--- config.mk ---
export PLATFORM = asap7
export DESIGN_NAME = game_flow_ctrl
export DESIGN_NICKNAME = d
export VERILOG_FILES = /design/src/rtl/game_flow_ctrl.sv
export SDC_FILE = /design/constraint.sdc
export NUM_CORES = 1
export LEC_CHECK = 0
export BUFFER_PORTS_ARGS = -buffer_cell BUFx3_ASAP7_75t_R
export CAP_MARGIN = 20
export CORE_MARGIN = 1.2
export CORE_UTILIZATION = 50
export CORNER = TC
export DETAILED_ROUTE_END_ITERATION = 6
export PLACE_DENSITY = 0.76
export SETUP_SLACK_MARGIN = 30.0
export SLEW_MARGIN = 20
export SYNTH_ARGS = -nofsm -noshare
export SYNTH_HDL_FRONTEND = slang
export SYNTH_SLANG_ARGS = --single-unit
--- constraint.sdc ---
# times in ps, capacitances in fF
create_clock -name clk -period 230 [get_ports clk]
set_input_delay 46 -clock clk [delete_from_list [all_inputs] [get_ports clk]]
set_output_delay 46 -clock clk [all_outputs]
set_load 2 [all_outputs]
--- src/rtl/game_flow_ctrl.sv ---
// Gomoku game-flow controller: avatar selection for 2..4 players, turn rotation
// with per-turn tick timeout, win/draw detection hand-off, rematch and restart.
module game_flow_ctrl #(
    parameter int NUM_PLAYERS = 2,
    parameter int NUM_AVATARS = 8,
    parameter int TURN_TICKS  = 30,
    localparam int PW = (NUM_PLAYERS > 2) ? $clog2(NUM_PLAYERS) : 1,
    localparam int AW = (NUM_AVATARS > 2) ? $clog2(NUM_AVATARS) : 1,
    localparam int TW = (TURN_TICKS > 0) ? $clog2(TURN_TICKS + 1) : 1
) (
    input  logic                      clk,
    input  logic                      rst_n,
    input  logic                      tick,
    input  logic                      confirm,
    input  logic [AW-1:0]             avatar_sel,
    input  logic                      move_valid,
    input  logic                      win_detect,
    input  logic                      board_full,
    input  logic                      rematch,
    input  logic                      restart,
    output logic [1:0]                state,
    output logic [PW-1:0]             cur_player,
    output logic [NUM_PLAYERS*AW-1:0] avatars,
    output logic [PW-1:0]             winner,
    output logic [TW-1:0]             time_left,
    output logic                      reject,
    output logic                      timeout
);

    typedef enum logic [1:0] {
        ST_SELECT = 2'd0,
        ST_PLAY   = 2'd1,
        ST_WIN    = 2'd2,
        ST_DRAW   = 2'd3
    } state_t;

    localparam logic [PW-1:0] LAST_P  = PW'(NUM_PLAYERS - 1);
    localparam logic [TW-1:0] TT_L    = TW'(TURN_TICKS);
    localparam logic [AW:0]   NA_L    = (AW + 1)'(NUM_AVATARS);
    localparam int            TAKEN_W = 1 << AW;

    state_t                state_reg, state_next;
    logic [PW-1:0]         cur_player_reg, cur_player_next;
    logic [AW-1:0]         avatar_reg [NUM_PLAYERS];
    logic [AW-1:0]         avatar_next [NUM_PLAYERS];
    logic [TAKEN_W-1:0]    taken_reg, taken_next;
    logic [PW-1:0]         winner_reg, winner_next;
    logic [TW-1:0]         time_left_reg, time_left_next;
    logic                  reject_reg, reject_next;
    logic                  timeout_reg, timeout_next;
    logic                  avatar_ok;

    function automatic logic [PW-1:0] next_player(input logic [PW-1:0] p);
        return (p == LAST_P) ? '0 : p + 1'b1;
    endfunction

    // taken is sized to the full index space so an out-of-range offer still indexes safely
    assign avatar_ok = ({1'b0, avatar_sel} < NA_L) && !taken_reg[avatar_sel];

    always_comb begin
        state_next      = state_reg;
        cur_player_next = cur_player_reg;
        avatar_next     = avatar_reg;
        taken_next      = taken_reg;
        winner_next     = winner_reg;
        time_left_next  = time_left_reg;
        reject_next     = 1'b0;
        timeout_next    = 1'b0;

        if (restart) begin
            state_next      = ST_SELECT;
            cur_player_next = '0;
            taken_next      = '0;
            winner_next     = '0;
            time_left_next  = TT_L;
            for (int i = 0; i < NUM_PLAYERS; i++) avatar_next[i] = '0;
        end else begin
            case (state_reg)
                ST_SELECT: begin
                    if (confirm) begin
                        if (avatar_ok) begin
                            avatar_next[cur_player_reg] = avatar_sel;
                            taken_next[avatar_sel]      = 1'b1;
                            if (cur_player_reg == LAST_P) begin
                                state_next      = ST_PLAY;
                                cur_player_next = '0;
                                time_left_next  = TT_L;
                            end else begin
                                cur_player_next = cur_player_reg + 1'b1;
                            end
                        end else begin
                            reject_next = 1'b1;
                        end
                    end
                end
                ST_PLAY: begin
                    // a move always beats a coincident tick
                    if (move_valid && win_detect) begin
                        state_next  = ST_WIN;
                        winner_next = cur_player_reg;
                    end else if (move_valid && board_full) begin
                        state_next = ST_DRAW;
                    end else if (move_valid) begin
                        cur_player_next = next_player(cur_player_reg);
                        time_left_next  = TT_L;
                    end else if (tick && TURN_TICKS != 0) begin
                        if (time_left_reg == TW'(1)) begin
                            timeout_next    = 1'b1;
                            cur_player_next = next_player(cur_player_reg);
                            time_left_next  = TT_L;
                        end else begin
                            time_left_next = time_left_reg - 1'b1;
                        end
                    end
                end
                ST_WIN: begin
                    if (rematch) begin
                        state_next      = ST_PLAY;
                        cur_player_next = next_player(winner_reg);
                        time_left_next  = TT_L;
                    end
                end
                default: begin
                    if (rematch) begin
                        state_next      = ST_PLAY;
                        cur_player_next = '0;
                        time_left_next  = TT_L;
                    end
                end
            endcase
        end
    end

    always_ff @(posedge clk or negedge rst_n) begin
        if (!rst_n) begin
            state_reg      <= ST_SELECT;
            cur_player_reg <= '0;
            taken_reg      <= '0;
            winner_reg     <= '0;
            time_left_reg  <= TT_L;
            reject_reg     <= 1'b0;
            timeout_reg    <= 1'b0;
            for (int i = 0; i < NUM_PLAYERS; i++) avatar_reg[i] <= '0;
        end else begin
            state_reg      <= state_next;
            cur_player_reg <= cur_player_next;
            avatar_reg     <= avatar_next;
            taken_reg      <= taken_next;
            winner_reg     <= winner_next;
            time_left_reg  <= time_left_next;
            reject_reg     <= reject_next;
            timeout_reg    <= timeout_next;
        end
    end

    assign state      = state_reg;
    assign cur_player = cur_player_reg;
    assign winner     = winner_reg;
    assign time_left  = time_left_reg;
    assign reject     = reject_reg;
    assign timeout    = timeout_reg;

    generate
        for (genvar gi = 0; gi < NUM_PLAYERS; gi++) begin : g_pack
            assign avatars[gi*AW +: AW] = avatar_reg[gi];
        end
    endgenerate

endmodule

Yosys cells after proc, flatten, opt, wreduce, memory -nomap -nowiden. Index checks and enable logic that the tools add are counted.

Register bits after elaboration: 25. Bits of input ports: 12. Output and inout port bits: 17. Word-level logic and storage cells: 107.

Add/sub/neg operators: 3. Order comparisons: 4. Equality and inequality tests: 13. Multiplexer cells: 61. Bitwise operators: 2. Reduce and logical (&&, ||, !) cells: 15.

Operators with widths (count): $mux 5 (10); $mux 8 (4); $mux 1 (28); $mux 6 (4); $ne 3x3->1 const B (6); $mux 2 (7); $ne 4x4->1 const B (3); $pmux 5 s2 (1); $or 8x8->8 (1); $reduce_and 8->1 (1); $reduce_bool 2->1 (4); $reduce_and 7->1 (1); $bwmux 6 (1); $eq 5x1->1 const B (1); $reduce_and 5->1 (1); $sub 5x1->5 const B (1); $logic_and 1x1->1 (4); $lt 3x4->1 const B (1); $pmux 2 s2 (1); $reduce_bool 4->1 (1); $bmux 1 s3 (1); $demux 1 s3 (1); $demux 3 s1 (1); $ge 3x1->1 const B (1); 12 further kinds (13).

Logic depth before layout (Yosys ltp). Gate-level depths: netlist of the first run.

Word-level depth: 10. Depth in mapped cells: 8. Gate-level depth less buffers: 6.

Worst setup path after synthesis of the first run. OpenSTA, ideal clock, no wires.

Path type: reg2reg. From: register state_reg[1] (netlist: state[1]). To: register time_left_reg[2] (netlist: time_left[2]). Library setup time: 28.5 ps. Arrival time: 237.7 ps. Data required time: 201.5 ps. Setup slack: -36.2 ps. Stages on the path, launching flop included: 7. Buffers on the path: 0. Period minus slack after synthesis: 266.2 ps. Cell sequence: DFFASRHQNx1 > INVx3 > OR4x1 > OA21x2 > AND2x2 > AND5x1 > AOI211x1.

Cells in the longest elaborated chain, start to end: 3. Elaborated cells on any way between the ends: 12. Classes of those cells: eq/ne (7); mux (2); reduce/logical (3).

RTL lines: start, declared (line 42) `state_t state_reg, state_next;`; start signal, assigned (line 145) `state_reg <= state_next;`; $eq 2x1->1 or $logic_not 2->1 (tied branches) (line 78) `case (state_reg)`; $ne 4x4->1 (no source line) (tied with other cells); $reduce_and 7->1 (no source line) or $mux 5 (tied branches); end signal, assigned (line 150) `time_left_reg <= time_left_next;`; end, declared (line 48) `logic [TW-1:0] time_left_reg, time_left_next;`.

Parallel ways exist; a longest one is shown, timed or not. A chain may end at the register's enable or synchronous reset.

Final worst setup path of the first run.
From: register state_reg[1] (netlist: state[1]). To: register cur_player_reg (netlist: cur_player).

Cells in the longest elaborated chain, start to end: 3. Elaborated cells on any way between the ends: 14. Classes of those cells: eq/ne (9); mux (2); reduce/logical (3).

RTL lines: $eq 2x1->1 (tied with other cells) (line 78); $ne 4x4->1 (no source line) (tied with other cells); $reduce_and 8->1 (no source line) or $mux 1 (tied branches); end signal, assigned (line 146) `cur_player_reg <= cur_player_next;`; end, declared (line 43) `logic [PW-1:0] cur_player_reg, cur_player_next;`.

Parallel ways exist; a longest one is shown, timed or not.

==> results of run 1 <==
## cell type report
| type | count | area, um^2 |
|---|---|---|
| Multi-Input combinational cell | 95 | 9.93 |
| Sequential cell | 25 | 9.48 |
| Fill cell | 210 | 8.59 |
| Timing Repair Buffer | 85 | 7.99 |
| Inverter | 30 | 1.52 |
| Tap cell | 46 | 1.34 |
| Tie cell | 25 | 1.09 |
| Clock buffer | 3 | 0.219 |
| Clock inverter | 1 | 0.0875 |
## worst paths after layout
path                                   start           end  cells after the start
worst min-delay path                   rst_n      state[1]                      2
worst max register to register      state[1]    cur_player                      6
max in group asynchronous              rst_n  time_left[4]                      2
worst max-delay path                state[1]    cur_player                      6
worst min register to register  taken_reg[4]  taken_reg[4]                      2
min in group clk                        tick       timeout                      3
## critical path, stage by stage (launching register included)
cell	delay (ps)
DFFASRHQNx1_ASAP7_75t_R	85
INVx3_ASAP7_75t_R	16
OR5x1_ASAP7_75t_R	45
OA21x2_ASAP7_75t_R	25
OA211x2_ASAP7_75t_R	39
NAND2x1_ASAP7_75t_R	12
AO21x2_ASAP7_75t_R	23
## power breakdown
group | internal [mW] | leakage [nW] | total [mW] | switching [mW]
logic | 0.0786 | 25.8 | 0.150 | 0.0718
clock network | 0.0158 | 0.307 | 0.0567 | 0.0409
registers | 0.0962 | 3.89 | 0.101 | 0.00526
## layer usage
metal,share of wire [%],up-vias,track usage (%)
M3,54,107,16.2
M5,3.0,0,2.06
M6,0,0,0
M1,-,728,-
M7,0,-,0
M4,9.5,22,2.03
M2,33,1007,15.5
## through the flow
step | total power [mW] | utilization (%) | cells
floorplan | 0.191 | - | 181
global placement | 0.235 | 71.2 | 282
detailed placement | 0.237 | 71.2 | 282
CTS | 0.302 | 76.0 | 299
global route | 0.322 | 78.7 | 310
finish | 0.309 | 78.7 | 310
## what timing repair did
item                                    4_1_cts  5_1_grt
endpoints found under the setup margin       34       39
hold endpoints to repair                     22        0
hold buffers                                  2        0
pin swaps                                    21        8
gates resized for setup                      14        5
setup buffers                                11       11
## placed cells by master, fill, tap and decap left out, drive strengths merged, types with 2 or more instances in the layout
master | synthesis | final
AO21 | 7 | 7
AOI211 | 2 | 2
AO32 | 8 | 8
OR3 | 5 | 5
TIEHI | 1 | 25
DFFASRHQN | 25 | 25
NOR2 | 10 | 10
NAND2 | 9 | 9
OR4 | 2 | 2
OA211 | 6 | 6
OA21 | 15 | 15
AND4 | 5 | 5
AND3 | 13 | 13
BUF | 6 | 88
AND2 | 6 | 6
INV | 30 | 31
## logic make-up (layout without fill, tap and decap cells)
| logic type | Yosys count | in the layout | synth area share (%) |
|---|---|---|---|
| AO/OA/AOI/OAI | 41 | 41 | 21.8 |
| buffers and inverters | 36 | 119 | 8.84 |
| other | 1 | 25 | 0.206 |
| AND/OR/NAND/NOR | 54 | 54 | 24.6 |
| flip-flops | 25 | 25 | 44.6 |
==> tab_implementation.tex, run 1 <==
\begin{tabular}{lr}
\hline
Metric & Value \\
\hline
\multicolumn{2}{l}{\textbf{Status}} \\
Result of the run & finished, violations left \\
Failing checks & setup timing \\
\multicolumn{2}{l}{\textbf{Timing}} \\
Shortest period the worst path allows & about 260 ps \\
Worst clock skew & approximately 4.6 ps \\
RSZ-0062 raised after global routing & true \\
Final setup violation count & 24 \\
Count of final hold-check violations & 0 \\
Fin worst setup slack & -26.5 ps \\
Achievable Freq & around 3900 MHz \\
Setup Total Neg Slack & -341 ps \\
Headroom to the max-slew limit & around 75\% \\
Transition time of the tightest slew-check pin & about 80 ps \\
Max Transition Viols Final & 0 \\
Final period util & 112\% \\
Minimum hold slack & between 8 and 9 ps \\
\multicolumn{2}{l}{\textbf{Placed design}} \\
Worst setup slack before clock tree synthesis & -32.6 ps \\
Total placed instance area & roughly 29 um\^{}2 \\
Number of buffers inserted by port buffering & 28 \\
GPL Wtd Cong & about 0.5 \\
DP Wirelength & around 350 um \\
\multicolumn{2}{l}{\textbf{Drt}} \\
Number of design-rule violations left by the first detailed-router iteration & 50 \\
Total via count in the routed design & 1864 \\
Final ANT Viol Nets & 0 \\
Routed wl M4 & approximately 44 um \\
Vias/cell & between 6 and 7 \\
Initial DRT Pass Iterations & 3 \\
Routed length on M2 & roughly 150 um \\
DRT Wirelength & between 400 and 500 um \\
Per-cell routed wire length & around 1.5 um \\
Wire length on M3 & $\sim$250 um \\
Number of remaining DRC errors & 0 \\
\multicolumn{2}{l}{\textbf{Clock tree}} \\
Clock slew seen by the registers of the worst setup and hold paths & 45 ps \\
CTS tree & done \\
H-tree lvl count & 1 \\
Clk Tree Root Cell & BUFx2\_ASAP7\_75t\_R \\
Worst skew pair latency & 51 ps \\
Cts bufs inserted & 3 \\
Longest Clk Path Bufs & 2 \\
Number of sinks on the clock net & 25 \\
\multicolumn{2}{l}{\textbf{Global routing}} \\
Via count of the first global-routing pass & roughly 1800 \\
Largest net degree at the start of global routing & 26 \\
Global-route wire length before repair & 774 um \\
Total track usage & between 7 and 8\% \\
Congestion Overflow GR & 0 \\
\multicolumn{2}{l}{\textbf{Floorplan}} \\
Top Ports & 29 \\
Core Region & $\sim$40 um\^{}2 \\
Std-Cell Rows & 23 \\
Die extent in y & about 8.9 um \\
Die footprint & 79.6 um\^{}2 \\
Initial standard-cell utilization of the core & between 50 and 60\% \\
Die W & a little under 9 um \\
\multicolumn{2}{l}{\textbf{Logic synthesis}} \\
Fraction of post-synthesis cell area in the top cell type by area & 44.6\% \\
Async set-reset flop share out of synthesis & 100\% \\
Dominant register cell in the synthesized netlist & DFFASRHQNx1\_ASAP7\_75t\_R \\
Flip-flop and latch count after synthesis & 25 \\
Sequential area share after synthesis & between 40\% and 50\% \\
Most frequent cell after synthesis & INVx1\_ASAP7\_75t\_R \\
Top post-synthesis cells by count & INVx1\_ASAP7\_75t\_R (28), DFFASRHQNx1\_ASAP7\_75t\_R (25), OA21x2\_ASAP7\_75t\_R (15), AND3x1\_ASAP7\_75t\_R (12), NOR2x1\_ASAP7\_75t\_R (10) \\
Cell area after synthesis & roughly 21 um\^{}2 \\
Count of warnings emitted by yosys & 1 \\
Number of library cell types mapped by synthesis & 32 \\
Top post-synthesis cells by area & DFFASRHQNx1\_ASAP7\_75t\_R (45\%), OA21x2\_ASAP7\_75t\_R (7.2\%), INVx1\_ASAP7\_75t\_R (5.8\%), AND3x1\_ASAP7\_75t\_R (4.9\%), AO32x1\_ASAP7\_75t\_R (4.4\%) \\
Synthesized area per cell & roughly 0.14 um\^{}2 \\
Synthesized instance count & roughly 160 \\
Cell taking the most area after synthesis & DFFASRHQNx1\_ASAP7\_75t\_R \\
\multicolumn{2}{l}{\textbf{Hold path}} \\
Class of the most critical hold timing path & in -> async \\
\multicolumn{2}{l}{\textbf{Cells and area}} \\
Flip-flop count of the largest register after layout & 8 \\
Diodes inserted & 0 \\
Fraction of layout instances using a drive strength above 1 & 50.0\% \\
Area delta synth->final & 48.8\% \\
Nets@finish & between 200 and 300 \\
Post-route design area & between 30 and 40 um\^{}2 \\
\multicolumn{2}{l}{\textbf{Setup path}} \\
Maximum fanout along the worst path & 4 \\
Data arrival at the endpoint of the critical path & 297 ps \\
Worst Setup Start Kind & register \\
Reg-to-reg slack, setup & -26 ps \\
Data required time at the worst endpoint & 271 ps \\
Capturing element type of the critical path & register \\
Worst Path Class, Setup & reg -> reg \\
\multicolumn{2}{l}{\textbf{Pwr}} \\
VDD IR max & 0.00375 V \\
Power density normalized to cell area & roughly 10000 nW/um\^{}2 \\
Reported leakage power & approximately 30 nW \\
\multicolumn{2}{l}{\textbf{Job}} \\
Count of max-cap constraint violations & 0 \\
\hline
\end{tabular}
(Power assumes the default switching activity.)
==> inputs of run 2 (changes only) <==
Settings changed: CORE_UTILIZATION 50 to 27, PLACE_DENSITY 0.76 to unset.
==> run 2 against run 1 <==
Net effect: the flow still finishes with violations (setup timing); clock skew up 0.48 ps; critical endpoint unchanged; die area up 60%; highest routed layer unchanged; total power up 3.2%; sequential power about the same; first-iteration DRC count down 42%.
==> tab_implementation.tex, run 2 (synthesized netlist as in run 1, its figures left out) <==
\begin{tabular}{lr}
\hline
Metric & Value \\
\hline
\multicolumn{2}{l}{\textbf{Clock tree}} \\
H-tree lvl count & 1 \\
Cts bufs inserted & 3 \\
Clock slew seen by the registers of the worst setup and hold paths & between 40 and 50 ps \\
CTS tree & done \\
Longest Clk Path Bufs & 2 \\
Worst skew pair latency & $\sim$52 ps \\
Number of sinks on the clock net & 25 \\
Clk Tree Root Cell & BUFx2\_ASAP7\_75t\_R \\
\multicolumn{2}{l}{\textbf{Timing}} \\
Transition time of the tightest slew-check pin & around 83 ps \\
Setup Total Neg Slack & -387 ps \\
Fin worst setup slack & -23.8 ps \\
RSZ-0062 raised after global routing & true \\
Achievable Freq & 3940 MHz \\
Shortest period the worst path allows & approximately 250 ps \\
Count of final hold-check violations & 0 \\
Final period util & 110\% \\
Final setup violation count & 24 \\
Worst clock skew & 5.11 ps \\
Headroom to the max-slew limit & 74.1\% \\
Max Transition Viols Final & 0 \\
Minimum hold slack & around 6.6 ps \\
\multicolumn{2}{l}{\textbf{Drt}} \\
Total via count in the routed design & $\sim$1800 \\
Final ANT Viol Nets & 0 \\
Per-cell routed wire length & $\sim$1.4 um \\
Number of design-rule violations left by the first detailed-router iteration & 29 \\
Vias/cell & about 5.4 \\
Initial DRT Pass Iterations & 4 \\
Number of remaining DRC errors & 0 \\
DRT Wirelength & approximately 460 um \\
\multicolumn{2}{l}{\textbf{Setup path}} \\
Worst stage delay on the critical path & around 87 ps \\
Capturing element type of the critical path & register \\
Worst Setup Start Kind & register \\
Maximum fanout along the worst path & 4 \\
Reg-to-reg slack, setup & -24 ps \\
Data required time at the worst endpoint & approximately 270 ps \\
Worst Path Class, Setup & reg -> reg \\
Cells along the critical path & INVx3 > OR4x1 > OA21x2 > OA211x2 > NAND2x1 > AO21x2 \\
Data arrival at the endpoint of the critical path & 297 ps \\
Critical-path cell with the highest stage delay & DFFASRHQNx1\_ASAP7\_75t\_R \\
\multicolumn{2}{l}{\textbf{Cells and area}} \\
Area delta synth->final & 54.7\% \\
Nets@finish & 282 \\
Fraction of layout instances using a drive strength above 1 & 51.7\% \\
Number of non-filler instances in the completed layout & between 300 and 400 \\
Commonest non-fill, non-tap cell in the layout & BUFx3\_ASAP7\_75t\_R \\
Flip-flop count of the largest register after layout & 8 \\
Diodes inserted & 0 \\
Most frequent cells in the layout & BUFx3\_ASAP7\_75t\_R (77), DFFASRHQNx1\_ASAP7\_75t\_R (25), TIEHIx1\_ASAP7\_75t\_R (25) \\
\multicolumn{2}{l}{\textbf{Placed design}} \\
Placed instance count & between 300 and 400 \\
DP Wirelength & between 300 and 400 um \\
Number of buffers inserted by port buffering & 28 \\
GPL Wtd Cong & between 0.5 and 0.6 \\
Worst setup slack before clock tree synthesis & -30.6 ps \\
\multicolumn{2}{l}{\textbf{Floorplan}} \\
Die W & approximately 11 um \\
Die footprint & $\sim$130 um\^{}2 \\
Std-Cell Rows & 32 \\
Die extent in y & about 11 um \\
Core Region & between 70 and 80 um\^{}2 \\
Initial standard-cell utilization of the core & $\sim$28\% \\
Top Ports & 29 \\
\multicolumn{2}{l}{\textbf{Global routing}} \\
Total track usage & approximately 4.5\% \\
Largest net degree at the start of global routing & 26 \\
Congestion Overflow GR & 0 \\
Via count of the first global-routing pass & 1713 \\
Global-route wire length before repair & roughly 740 um \\
\multicolumn{2}{l}{\textbf{Hold path}} \\
Class of the most critical hold timing path & in -> async \\
\multicolumn{2}{l}{\textbf{Status}} \\
Failing checks & setup timing \\
Result of the run & finished, violations left \\
\multicolumn{2}{l}{\textbf{Pwr}} \\
Reported leakage power & $\sim$31 nW \\
VDD IR max & around 0.0026 V \\
Power density normalized to cell area & just under 10000 nW/um\^{}2 \\
Post-route total power & $\sim$0.32 mW \\
\multicolumn{2}{l}{\textbf{Job}} \\
Count of max-cap constraint violations & 0 \\
\hline
\end{tabular}
[run 2: cell types whose count changed in the layout (fill, tap and decap cells not counted)]
| cell | delta |
|---|---|
| AND5x2_ASAP7_75t_R | +1 |
| NOR2x2_ASAP7_75t_R | +1 |
| AND5x1_ASAP7_75t_R | -1 |
| BUFx3_ASAP7_75t_R | +4 |
| NOR2x1_ASAP7_75t_R | -1 |
| BUFx6f_ASAP7_75t_R | +1 |
[run 2: timing repair]
action,CTS,global route
gates resized for setup,17,5
setup buffers,14,10
hold buffers,2,0
endpoints found under the setup margin,37,39
endpoints found under the hold margin,22,0
pin swaps,15,13
[run 2: worst max-delay path: cells and delay by family (launching register included)]
kind	cells	cell delay [ps]
compound gates	3	88
buf+inv	1	16
flops	1	87
simple gates	2	52
[run 2: layer usage]
| metal | wire (um) | up-vias | GRT usage, % |
|---|---|---|---|
| M1 | - | 738 | - |
| M2 | 171 | 959 | 9.42 |
| M3 | 230 | 78 | 9.17 |
| M4 | 40 | 22 | 1.64 |
| M5 | 21 | 0 | 1.76 |
| M6 | 0 | 0 | 0 |
| M7 | 0 | - | 0 |
[run 2: final timing paths]
check,cells after the start,endpoint,start
worst max-delay path,6,cur_player,state[1]
worst min-delay path,2,state[1],rst_n
worst max register to register,6,cur_player,state[1]
worst min register to register,2,taken_reg[6],taken_reg[6]
max in group asynchronous,2,time_left[3],rst_n
min in group clk,3,timeout,tick
[run 2: final cells by class]
type | count | area [um^2]
clock buffer | 3 | 0.219
tap | 64 | 1.87
tie | 25 | 1.09
fill | 413 | 43.1
timing repair buffer | 90 | 8.49
sequential | 25 | 9.48
multi-input combinational | 95 | 10.2
inverter | 30 | 1.52
clock inverter | 1 | 0.0875
[run 2: report_power, final]
group          switching (mW)  internal, mW
registers             0.00526        0.0961
logic                  0.0739        0.0840
clock network          0.0433        0.0159
total                   0.122         0.196
[run 2: metrics by stage]
stage                     util [%]  area, um^2
after global routing          43.3        32.9
after CTS                     41.7        31.7
final                         43.3        32.9
after global placement        38.7        29.4
after floorplan                  -        22.4
after detailed placement      38.7        29.4
